<file path="config.mk">
export PLATFORM = ihp-sg13g2
export DESIGN_NAME = bit_timer
export DESIGN_NICKNAME = d
export VERILOG_FILES = /design/src/rtl/bit_timer.sv
export SDC_FILE = /design/constraint.sdc
export NUM_CORES = 1
export LEC_CHECK = 0
export BUFFER_PORTS_ARGS = -buffer_cell sg13g2_buf_2
export CAP_MARGIN = 30
export CORE_AREA = 20 20 116 143
export DETAILED_ROUTE_END_ITERATION = 10
export DIE_AREA = 0 0 136 163
export PLACE_DENSITY = 0.64
export SKIP_CTS_REPAIR_TIMING = 1
export SYNTH_ARGS = -nofsm -noshare
export SYNTH_HDL_FRONTEND = slang
export SYNTH_SLANG_ARGS = --single-unit
</file>
<file path="constraint.sdc">
create_clock -name clock -period 1.85 [get_ports clock]
set_input_delay 0.37 -clock clock [delete_from_list [all_inputs] [get_ports clock]]
set_output_delay 0.37 -clock clock [all_outputs]
set_load 0.02 [all_outputs]
</file>
<file path="src/rtl/bit_timer.sv">
// Programmable bit timer: divides the clock into ticks and counts n_ticks of them per run.
// Optional midpoint pulse enabled by defining BIT_TIMER_MID_EN.
module bit_timer #(
  parameter int DIV_W = 16,
  parameter int CNT_W = 4
) (
  input  logic             clock,
  input  logic             nreset,
  input  logic             start,
  input  logic             abort,
  input  logic [DIV_W-1:0] divisor,
  input  logic [CNT_W-1:0] n_ticks,
  output logic             busy,
  output logic             tick,
  output logic             mid,
  output logic [CNT_W-1:0] tick_count,
  output logic             done
);

  typedef enum logic {
    IDLE = 1'b0,
    RUN  = 1'b1
  } state_t;

  state_t           state;
  logic [DIV_W-1:0] div_l;
  logic [DIV_W-1:0] pre;
  logic [CNT_W-1:0] n_l;
  logic             zero_done;

  logic [DIV_W-1:0] div_last;
  logic [CNT_W-1:0] n_last;
  logic             last_tick;

  assign div_last  = div_l - DIV_W'(1);
  assign n_last    = n_l - CNT_W'(1);
  assign busy      = (state == RUN);
  assign tick      = busy && (pre == div_last);
  assign last_tick = tick && (tick_count == n_last);
  // A zero-length run reports completion from IDLE one cycle after its start.
  assign done      = (last_tick && !abort) || zero_done;

`ifdef BIT_TIMER_MID_EN
  assign mid = busy && (pre == (div_last >> 1));
`else
  assign mid = 1'b0;
`endif

  // Run-control state machine with prescaler and tick counter.
  always_ff @(posedge clock or negedge nreset) begin
    if (!nreset) begin
      state      <= IDLE;
      div_l      <= DIV_W'(1);
      n_l        <= {CNT_W{1'b0}};
      pre        <= {DIV_W{1'b0}};
      tick_count <= {CNT_W{1'b0}};
      zero_done  <= 1'b0;
    end else begin
      case (state)
        IDLE: begin
          zero_done <= 1'b0;
          if (start && !abort) begin
            div_l      <= (divisor == {DIV_W{1'b0}}) ? DIV_W'(1) : divisor;
            n_l        <= n_ticks;
            pre        <= {DIV_W{1'b0}};
            tick_count <= {CNT_W{1'b0}};
            if (n_ticks == {CNT_W{1'b0}}) begin
              zero_done <= 1'b1;
              state     <= IDLE;
            end else begin
              state <= RUN;
            end
          end else begin
            state <= IDLE;
          end
        end
        RUN: begin
          zero_done <= 1'b0;
          if (abort || last_tick) begin
            state      <= IDLE;
            pre        <= {DIV_W{1'b0}};
            tick_count <= {CNT_W{1'b0}};
          end else if (tick) begin
            state      <= RUN;
            pre        <= {DIV_W{1'b0}};
            tick_count <= tick_count + CNT_W'(1);
          end else begin
            state <= RUN;
            pre   <= pre + DIV_W'(1);
          end
        end
        default: begin
          state      <= IDLE;
          pre        <= {DIV_W{1'b0}};
          tick_count <= {CNT_W{1'b0}};
          zero_done  <= 1'b0;
        end
      endcase
    end
  end

endmodule

</file>
==> results of run 1 <==
-- path summary, 6_finish.rpt --
check | from | cells after the start | endpoint | slack, ps
max in group asynchronous | nreset | 3 | n_l[0] | 1010
setup / recovery | div_l[5] | 9 | tick | -210
setup reg to reg | div_l[5] | 12 | tick_count[0] | -40
min in group asynchronous | nreset | 1 | pre[8] | 390
hold / removal | divisor[12] | 3 | div_l[12] | 320
hold reg to reg | div_l[5] | 1 | div_l[5] | 340
-- layer usage --
layer,GRT usage,up-vias,routed length (microns)
Metal1,-,1101,-
Metal4,0,0,188
Metal3,0.0850,28,3650
Metal5,0,-,0
Metal2,0.130,935,4430
-- report_power, final --
group / switching [mW] / internal (mW) / total (mW)
sequential: 0.163 / 1.57 / 1.73
combinational: 0.366 / 0.446 / 0.813
clock: 0.207 / 0.188 / 0.396
-- synth_stat cells, types with 6 or more instances --
cell type	instances
sg13g2_o21ai_1	8
sg13g2_nor2b_1	14
sg13g2_nand2b_1	9
sg13g2_buf_1	6
sg13g2_xor2_1	9
sg13g2_nand2_1	15
sg13g2_mux2_1	28
sg13g2_nand3_1	13
sg13g2_or2_1	9
sg13g2_nor2_1	20
sg13g2_xnor2_1	8
sg13g2_nor3_1	12
sg13g2_a21oi_1	12
sg13g2_nor4_1	11
sg13g2_nand4_1	7
sg13g2_dfrbpq_1	42
sg13g2_nand3b_1	6
-- cell usage in the layout (no fill, tap or decap), types with 10 or more instances in the layout --
master / synthesis / routed
sg13g2_nor2b_1: 14 / 14
sg13g2_nand3_1: 13 / 13
sg13g2_buf_2: 0 / 31
sg13g2_mux2_1: 28 / 28
sg13g2_nand2_1: 15 / 15
sg13g2_dfrbpq_1: 42 / 40
sg13g2_inv_1: 4 / 10
sg13g2_a21oi_1: 12 / 10
sg13g2_buf_1: 6 / 26
sg13g2_nor2_1: 20 / 14
sg13g2_nor4_1: 11 / 10
-- cell type report --
type | instances | share of cell area
Clock inverter | 6 | 0.00629
Tie cell | 1 | 0.00140
Timing Repair Buffer | 61 | 0.109
Multi-Input combinational cell | 207 | 0.458
Inverter | 4 | 0.00419
Sequential cell | 42 | 0.397
Clock buffer | 9 | 0.0251
-- state kept, by name, summed over array words and instances (netlist names) --
| register | flops |
|---|---|
| div_l | 16 |
| tick_count | 4 |
| zero_done | 1 |
| busy | 1 |
| n_l | 4 |
| pre | 16 |
-- metrics by stage --
| stage | hold WS, ps | cell area (sq um) | utilization |
|---|---|---|---|
| final | 320 | 5190 | 0.464 |
| after detailed placement | 328 | 4850 | 0.434 |
| after floorplan | 291 | 4470 | - |
| after CTS | 307 | 5020 | 0.448 |
| after global placement | 316 | 4850 | 0.434 |
| after global routing | 304 | 5190 | 0.464 |
-- worst reg2reg max path, delay by kind of cell (launching register included) --
| kind | cells | stage delay, ps |
|---|---|---|
| DFF | 1 | 200 |
| muxes | 1 | 160 |
| buffers and inverters | 4 | 370 |
| AOI/OAI and AO/OA | 2 | 170 |
| and+or+nand+nor | 5 | 900 |
-- cell families after synthesis --
family                 count (synthesis)  share of synthesized area
multiplexers                          28                      0.114
other                                  1                    0.00163
XOR/XNOR                              17                     0.0553
buffers and inverters                 11                     0.0199
AO/OA/AOI/OAI                         29                     0.0662
flip-flops                            42                      0.461
AND/OR/NAND/NOR                      133                      0.282
==> results_dict.tcl, run 1 <==
set metrics [dict create \
    required_ps 1480 \
    crit_fanout 4 \
    cpLargestDelayFamily "simple AND/OR/NAND/NOR gates" \
    core_area_sq_um 11200 \
    report.final.slew_viol_count 0 \
    final_cell_count_no_fill 330 \
    hold_class "in2reg" \
    taps 0 \
    timing.clock.skew_ps 4.50 \
    via_total_after_detailed_routing 2064 \
    cts-root-buf "sg13g2_buf_4" \
    synthTopCellsByArea "sg13g2_dfrbpq_1, sg13g2_mux2_1, sg13g2_nor2_1" \
    status "complete, but fails checks" \
    slew_headroom 0.839 \
    initial_utilization 0.399 \
    cap_violations 0 \
    dp_slack_ps 28.8 \
    yosysWarningCount 1 \
    finish_stage_setup_viols 19 \
    timing_worst_setup_path_type "reg2out" \
    place_hpwl_microns 6510 \
    timing_worst_slew_pin_value_ps 403 \
    design.final.nets 350 \
    final_total_power_mw 2.94 \
    num_io_pins 32 \
    synthesis.instances 261 \
    synth_top_cell_by_area "sg13g2_dfrbpq_1" \
    cp_bufs_invs 3 \
    worstSetupEndpointType "output port" \
    port-buffer-count 30 \
    post_synth_instance_area_sq_um 4470 \
    timing.critical_path.slowest_cell_delay_ps 210 \
    number_of_max_fanout_violations_in_the_final_report 0 \
    worst_path_max_delay_cell "sg13g2_or4_1" \
    register_area_sq_um 2060 \
    yosys_most_used_dff "sg13g2_dfrbpq_1" \
    grt_overflow 0 \
    drive_gt1_frac 0.188 \
    vdd_ir_drop_max_mv 5.23 \
    clk-insertion-delay-late_ps 230 \
    grt_setup_unrepaired "true" \
    tritoncts_buffers 9 \
    grt_util_all_layers 0.0527 \
    clock-sinks 42 \
    critPathLaunchType "register" \
    final_critical_path_setup_slack_ps -213 \
    cts.reportedPaths.clkPinSlew_ps 40 \
    finalCritPeriodShare 1.12 \
    layout_min_cycle_time_ps 2060 \
    post_synth.cell_area_avg_sq_um 17.1 \
    timing.critical_path.arrival_ps 1690 \
    drt_iter0_markers 71 \
    dieHeight_microns 163 \
    top_cell_type_s_share_of_synthesized_area 0.461 \
    grt_antenna_before_repair 0 \
    ys_ff_latch 42 \
    cts_max_path_buffers 2 \
    power_density_nw_per_um2 566 \
    area_grow_syn2layout_pct 16.3 \
    fmax_mhz 485 \
    violations "negative setup slack" \
    num_antenna_cells 0 \
    fillerInstances 666 \
    dieArea_sq_um 22200 \
    grt_pass1_vias 2080 \
    detail_route.wirelength_microns 8270 \
    cts_htree_levels 3 \
    core.rowCount 31 \
    grt_max_degree 9 \
    viasPerCell 6.25 \
    routed_wire_length_per_instance_microns 25.1 \
    placed_cells_incl_taps 309 \
    yosys.cell_types.count 32 \
    seq_area_frac_synth 0.461 \
    die_w_microns 136 \
    final-hold-violation-count 0 \
    footprint_of_the_multi_input_gates_sq_um 2380 \
    antenna_left 0 \
    grt_pass1_wl_microns 13000 \
    crit_chain "or4_1, nor4_2, nand3_1, mux2_1, nand4_1, buf_1, buf_2, nor2_2, buf_8" \
    finalSetupTns_ps -869 \
    gp_weighted_congestion 0.533 \
    cts_tree "done" \
    leakage_nw 401 \
    drt_pre_antenna_iters 4 \
    drt_drc_violations_left 0 \
    postSynthNetCount 285 \
]
Note: power is estimated with default switching activity, not from simulation.
==> run 2: changes to the inputs <==
--- a/config.mk
+++ b/config.mk
@@ -5,11 +5,13 @@
 export SDC_FILE = /design/constraint.sdc
 export NUM_CORES = 1
 export LEC_CHECK = 0
+export ABC_AREA = 1
 export BUFFER_PORTS_ARGS = -buffer_cell sg13g2_buf_2
 export CAP_MARGIN = 30
-export CORE_AREA = 20 20 116 143
+export CORE_AREA = 20 20 128 131
 export DETAILED_ROUTE_END_ITERATION = 10
-export DIE_AREA = 0 0 136 163
+export DIE_AREA = 0 0 148 151
+export MAX_ROUTING_LAYER = Metal4
 export PLACE_DENSITY = 0.64
 export SKIP_CTS_REPAIR_TIMING = 1
 export SYNTH_ARGS = -nofsm -noshare
==> run 2 against run 1 <==
Effect of this change: the run still ends with negative setup slack unresolved; worst setup slack worse by 210 ps; via count up 11%; area after synthesis up 1.9%; critical endpoint is now done; largest cell class unchanged; highest routed layer unchanged.
==> results_dict.tcl, run 2 <==
set metrics [dict create \
    layout_min_cycle_time_ps 2280 \
    tritoncts_buffers 9 \
    finalCritPeriodShare 1.23 \
    synthTopCellsByArea "sg13g2_dfrbpq_1, sg13g2_nand2_1, sg13g2_nor2_1" \
    hold_class "in2reg" \
    top_cell_type_s_share_of_synthesized_area 0.452 \
    slew_headroom 0.876 \
    postSynthNetCount 348 \
    yosysWarningCount 1 \
    post_synth.cell_area_avg_sq_um 14.0 \
    power.share.clock 0.180 \
    drt_drc_violations_left 0 \
    number_of_max_fanout_violations_in_the_final_report 0 \
    final_critical_path_setup_slack_ps -425 \
    num_antenna_cells 0 \
    dieHeight_microns 151 \
    grt_pass1_vias 2326 \
    drive_gt1_frac 0.205 \
    final_total_power_mw 2.29 \
    cts-root-buf "sg13g2_buf_4" \
    clk-insertion-delay-late_ps 240 \
    detail_route.wirelength_microns 8500 \
    switching_share 0.229 \
    finish_stage_setup_viols 19 \
    timing.critical_path.slowest_cell_delay_ps 210 \
    required_ps 1480 \
    detailroute.wirelength.metal3_microns 3490 \
    taps 0 \
    timing.clock.skew_ps 8.87 \
    drt_pre_antenna_iters 4 \
    power.net_switching_mw 0.526 \
    gp_weighted_congestion 0.628 \
    yosys.cell_types.count 24 \
    cpLargestDelayFamily "simple AND/OR/NAND/NOR gates" \
    most-common-layout-cells "sg13g2_nand2_1, sg13g2_buf_1, sg13g2_inv_1" \
    synthesis.instances 324 \
    timing.critical_path.arrival_ps 1910 \
    fillerInstances 703 \
    worst_path_max_delay_cell "sg13g2_dfrbpq_2" \
    critPathLaunchType "register" \
    grt_overflow 0 \
    post_synth_most_frequent_cells "sg13g2_nand2_1, sg13g2_dfrbpq_1, sg13g2_nor2_1" \
    grt_setup_unrepaired "true" \
    port-buffer-count 30 \
    final-hold-violation-count 0 \
    initial_utilization 0.400 \
    num_io_pins 32 \
    p_int_mw 1.77 \
    viasPerCell 5.32 \
    layout_commonest_cell "sg13g2_nand2_1" \
    grt_antenna_before_repair 0 \
    comb_power_share 0.198 \
    timing_worst_setup_path_type "reg2out" \
    synth_top_cell_by_area "sg13g2_dfrbpq_1" \
    grt_pass1_wl_microns 13600 \
    place_hpwl_microns 6820 \
    cts_htree_levels 3 \
    finish.utilization 0.488 \
    report.final.slew_viol_count 0 \
    seq_area_frac_synth 0.452 \
    worstSetupEndpointType "output port" \
    clock-sinks 42 \
    violations "negative setup slack" \
    cell_with_the_most_instances_after_synthesis "sg13g2_nand2_1" \
    timing_worst_slew_pin_value_ps 311 \
    fmax_mhz 440 \
    die_w_microns 148 \
    antenna_left 0 \
    detailroute.wirelength.metal4_microns 74 \
    core.rowCount 28 \
    crit_chain "inv_4, nor3_2, nand4_1, nor3_2, nand4_1, buf_2, nor3_2, nand2_2, nand2_1, nand2_1, nand2_1, nor2b_2, nand3_1, o21ai_1, buf_2" \
    status "complete, but fails checks" \
    ys_ff_latch 42 \
    drt_iter0_markers 99 \
    post_synth_instance_area_sq_um 4550 \
    routed_wire_length_per_instance_microns 19.8 \
    synth_xor_area_frac 0.0574 \
    post_synth_and_or_nand_nor_area_fraction 0.365 \
    vdd_ir_drop_max_mv 6.92 \
    grt_max_degree 9 \
    dieArea_sq_um 22300 \
    detail_route.wirelength.metal2_microns 4940 \
    finalSetupTns_ps -1880 \
    cts_max_path_buffers 2 \
    grt_util_all_layers 0.0760 \
    via_total_after_detailed_routing 2283 \
    design.final.nets 449 \
    cp_bufs_invs 3 \
    cap_violations 0 \
    cts_tree "done" \
    synth_compound_gate_area_share 0.0519 \
    cts.reportedPaths.clkPinSlew_ps 40 \
    biggestRegsByFlops "div_l x16, pre x16" \
    leakage_nw 386 \
    area_grow_syn2layout_pct 22.0 \
    muxShareOfSynthArea 0.00798 \
    power.share.sequential 0.622 \
    power_density_nw_per_um2 413 \
    crit_fanout 4 \
    largest_family_of_logic_cells_by_synthesized_area "simple AND/OR/NAND/NOR gates" \
    yosys_most_used_dff "sg13g2_dfrbpq_1" \
    core_area_sq_um 11400 \
]
run 2: changes by cell type in the layout (fill, tap and decap cells not counted), moves of 13 or more:
cell            change
sg13g2_nor3_2      +13
sg13g2_nand2_1     +51
sg13g2_nor2_1      +20
sg13g2_inv_1       +33
sg13g2_mux2_1      -26
sg13g2_buf_1       +32
run 2: layout make-up:
cell class | instances | area [sq um] | area share
inverters | 39 | 223 | 0.0402
clock inverters | 6 | 32.7 | 0.00589
tie cells | 1 | 7.26 | 0.00131
repair buffers | 97 | 824 | 0.148
flip-flops and latches | 42 | 2060 | 0.371
multi-input cells | 235 | 2270 | 0.409
clock buffers | 9 | 131 | 0.0235
run 2: stage by stage:
step           setup WS, ps  hold WS, ps  instance area (sq um)  std cells
5_1_grt                -642          287                   5550        429
3_3_place_gp           -174          303                   5220        407
3_5_place_dp           -219          306                   5220        407
6_report               -425          308                   5550        429
2_1_floorplan          -142          289                   4550        324
4_1_cts                -475          298                   5380        422
run 2: logic make-up (layout without fill, tap and decap cells):
| kind of cell | after synthesis | in the layout |
|---|---|---|
| AOI/OAI and AO/OA | 26 | 26 |
| xor gates and xnor gates | 18 | 18 |
| buffers and inverters | 46 | 151 |
| DFF | 42 | 42 |
| muxes | 2 | 2 |
| other | 1 | 1 |
| and+or+nand+nor | 189 | 189 |
run 2: power groups by stage:
stage	clock, mW	combinational [mW]	sequential (mW)
2_1_floorplan	0	0.263	1.43
3_3_place_gp	0	0.416	1.44
3_5_place_dp	0	0.425	1.44
4_1_cts	0.423	0.428	1.42
5_1_grt	0.462	0.513	1.44
6_report	0.412	0.454	1.43
run 2: final timing paths:
kind                       slack, ps        from             to  depth (start not counted)
setup / recovery                -430    div_l[0]           done                         15
hold / removal                   310  divisor[9]       div_l[9]                          3
setup reg to reg                 -80    div_l[0]  tick_count[3]                         19
hold reg to reg                  320      n_l[3]         n_l[3]                          2
max in group asynchronous       1010      nreset       div_l[2]                          3
min in group asynchronous        350      nreset        pre[13]                          1
run 2: per-layer routing:
layer | up-vias | part of all wire | GRT usage
Metal1 | 1281 | - | -
Metal2 | 984 | 0.58 | 0.145
Metal3 | 18 | 0.41 | 0.0813
Metal4 | 0 | 0.0087 | 0
Metal5 | - | 0 | -
run 2: worst register-to-register path, delay by kind of cell (launching register included):
family                 cells  stage delay [ps]
buffers and inverters      4              300
and+or+nand+nor           15             1320
DFF                        1              210
==> run 3: changes to the inputs <==
--- a/config.mk
+++ b/config.mk
@@ -8,9 +8,9 @@
 export ABC_AREA = 1
 export BUFFER_PORTS_ARGS = -buffer_cell sg13g2_buf_2
 export CAP_MARGIN = 30
-export CORE_AREA = 20 20 128 131
+export CORE_AREA = 18 18 126 129
 export DETAILED_ROUTE_END_ITERATION = 10
-export DIE_AREA = 0 0 148 151
+export DIE_AREA = 0 0 144 147
 export MAX_ROUTING_LAYER = Metal4
 export PLACE_DENSITY = 0.64
 export SKIP_CTS_REPAIR_TIMING = 1
==> run 3 against run 2 <==
Effect of this change: the run still ends with negative setup slack unresolved; largest power group unchanged; final area rose by 1.7%; register-to-register slack got worse by 180 ps; highest routed layer unchanged; worst setup slack lost 34 ps; cell count rose by 0.93%; first-iteration DRC count down 4.0%; die area down 5.3%.
==> results_dict.tcl, run 3 (synthesized netlist as in run 2, its figures left out) <==
set metrics [dict create \
    status "complete, but fails checks" \
    violations "negative setup slack" \
    die_w_microns 144 \
    timing.clock.skew_ps 5.71 \
    timing.critical_path.arrival_ps 1940 \
    biggestRegsByFlops "div_l x16, pre x16" \
    finalCritPeriodShare 1.25 \
    initial_utilization 0.386 \
    finish_stage_setup_viols 23 \
    most-common-layout-cells "sg13g2_nand2_1, sg13g2_buf_1, sg13g2_inv_1" \
    power_density_nw_per_um2 409 \
    dpl-instance-area_sq_um 5220 \
    drt_drc_violations_left 0 \
    clock-sinks 42 \
    tritoncts_buffers 9 \
    r2r_slack_ps -260 \
    power.share.clock 0.176 \
    grt_setup_unrepaired "true" \
    comb_power_share 0.207 \
    grt_max_degree 9 \
    layout_commonest_cell "sg13g2_nand2_1" \
    gp_weighted_congestion 0.642 \
    required_ps 1480 \
    taps 0 \
    port-buffer-count 30 \
    slew_headroom 0.884 \
    report.final.slew_viol_count 0 \
    vdd_ir_drop_max_mv 4.70 \
    clk-insertion-delay-late_ps 230 \
    cts_tree "done" \
    num_antenna_cells 0 \
    cap_violations 0 \
    timing_worst_setup_path_type "reg2out" \
    area_grow_syn2layout_pct 24.0 \
    grt_pass1_wl_microns 13200 \
    finish.utilization 0.479 \
    cts-root-buf "sg13g2_buf_4" \
    critical_path.startpoint "div_l[0]" \
    num_io_pins 32 \
    cts_htree_levels 3 \
    worstSetupEndpoint "done" \
    detail_route.wirelength_microns 8280 \
    worstReg2RegEnd "tick_count[0]" \
    routed_wire_length_per_instance_microns 19.1 \
    grt_util_all_layers 0.0762 \
    core_area_sq_um 11800 \
    drt_pre_antenna_iters 4 \
    worstSetupEndpointType "output port" \
    crit_fanout 3 \
    power.share.sequential 0.617 \
    grt_antenna_before_repair 0 \
    final-hold-violation-count 0 \
    critPathLaunchType "register" \
    place_hpwl_microns 6540 \
    grt_overflow 0 \
    antenna_left 0 \
    fmax_mhz 433 \
    cts_max_path_buffers 2 \
    core.rowCount 29 \
    regToRegStartpoint "div_l[0]" \
    viasPerCell 5.30 \
    grt_pass1_vias 2322 \
    hold_class "in2reg" \
    drive_gt1_frac 0.206 \
    layout_min_cycle_time_ps 2310 \
    dp_slack_ps -228 \
    number_of_max_fanout_violations_in_the_final_report 0 \
    timing_worst_slew_pin_value_ps 290 \
    drt_iter0_markers 95 \
    switching_share 0.225 \
    via_total_after_detailed_routing 2293 \
    leakage_nw 408 \
    worst_r2r_path_depth 21 \
    design.final.nets 453 \
    power.net_switching_mw 0.518 \
    final_area_sq_um 5640 \
    dieHeight_microns 147 \
    final_critical_path_setup_slack_ps -459 \
    cts.reportedPaths.clkPinSlew_ps 50 \
    p_int_mw 1.79 \
    dieArea_sq_um 21200 \
]
run 3: final cells by class:
class                           count  area, sq um
Fill cell                         738         6150
Multi-Input combinational cell    235         2260
Sequential cell                    42         2060
Timing Repair Buffer              101          925
Inverter                           39          225
Clock buffer                        9          131
Clock inverter                      6         32.7
Tie cell                            1         7.26
run 3: how the worst min path moves through the flow:
stage,from,to,slack [ps],cells after the start
after detailed placement,n_l[3],n_l[3],310,2
after global routing,divisor[2],div_l[2],290,3
after global placement,pre[15],pre[15],300,2
after CTS,divisor[8],div_l[8],300,3
final,divisor[8],div_l[8],310,3
after floorplan,n_l[3],n_l[3],290,2
run 3: critical path, cell delays in order, from the launching register on:
cell and delay (ps):
sg13g2_dfrbpq_2 200, sg13g2_inv_4 30, sg13g2_nor3_2 90, sg13g2_buf_1 100, sg13g2_nand3_1 100, sg13g2_nor3_2 110
sg13g2_nand3_1 140, sg13g2_buf_1 100, sg13g2_nor2_1 60, sg13g2_nand3_1 90, sg13g2_nand2_1 60, sg13g2_nand3_1 70
sg13g2_nand2_1 50, sg13g2_nand3_1 100, sg13g2_nor2b_2 70, sg13g2_nand3_1 100, sg13g2_o21ai_1 120, sg13g2_buf_2 130
run 3: per-layer routing:
layer	vias up	part of all wire	wire, microns	track usage
Metal1	1297	-	-	-
Metal3	16	0.42	3450	0.0842
Metal2	980	0.58	4760	0.142
Metal5	-	0	0	-
Metal4	0	0.0080	66	0
run 3: power groups by stage:
stage / combinational (mW) / clock, mW / sequential (mW)
6_report: 0.478 / 0.406 / 1.42
3_3_place_gp: 0.418 / 0 / 1.43
5_1_grt: 0.538 / 0.461 / 1.43
4_1_cts: 0.430 / 0.420 / 1.42
3_5_place_dp: 0.429 / 0 / 1.44
2_1_floorplan: 0.263 / 0 / 1.43
run 3: through the flow:
step                power [mW]  hold slack [ps]  instances  setup TNS, ps
finish                    2.30              308        433          -4560
global route              2.43              295        433          -9330
CTS                       2.27              300        422          -3220
detailed placement        1.86              305        407          -2440
global placement          1.85              299        407          -1100
floorplan                 1.70              289        324           -142
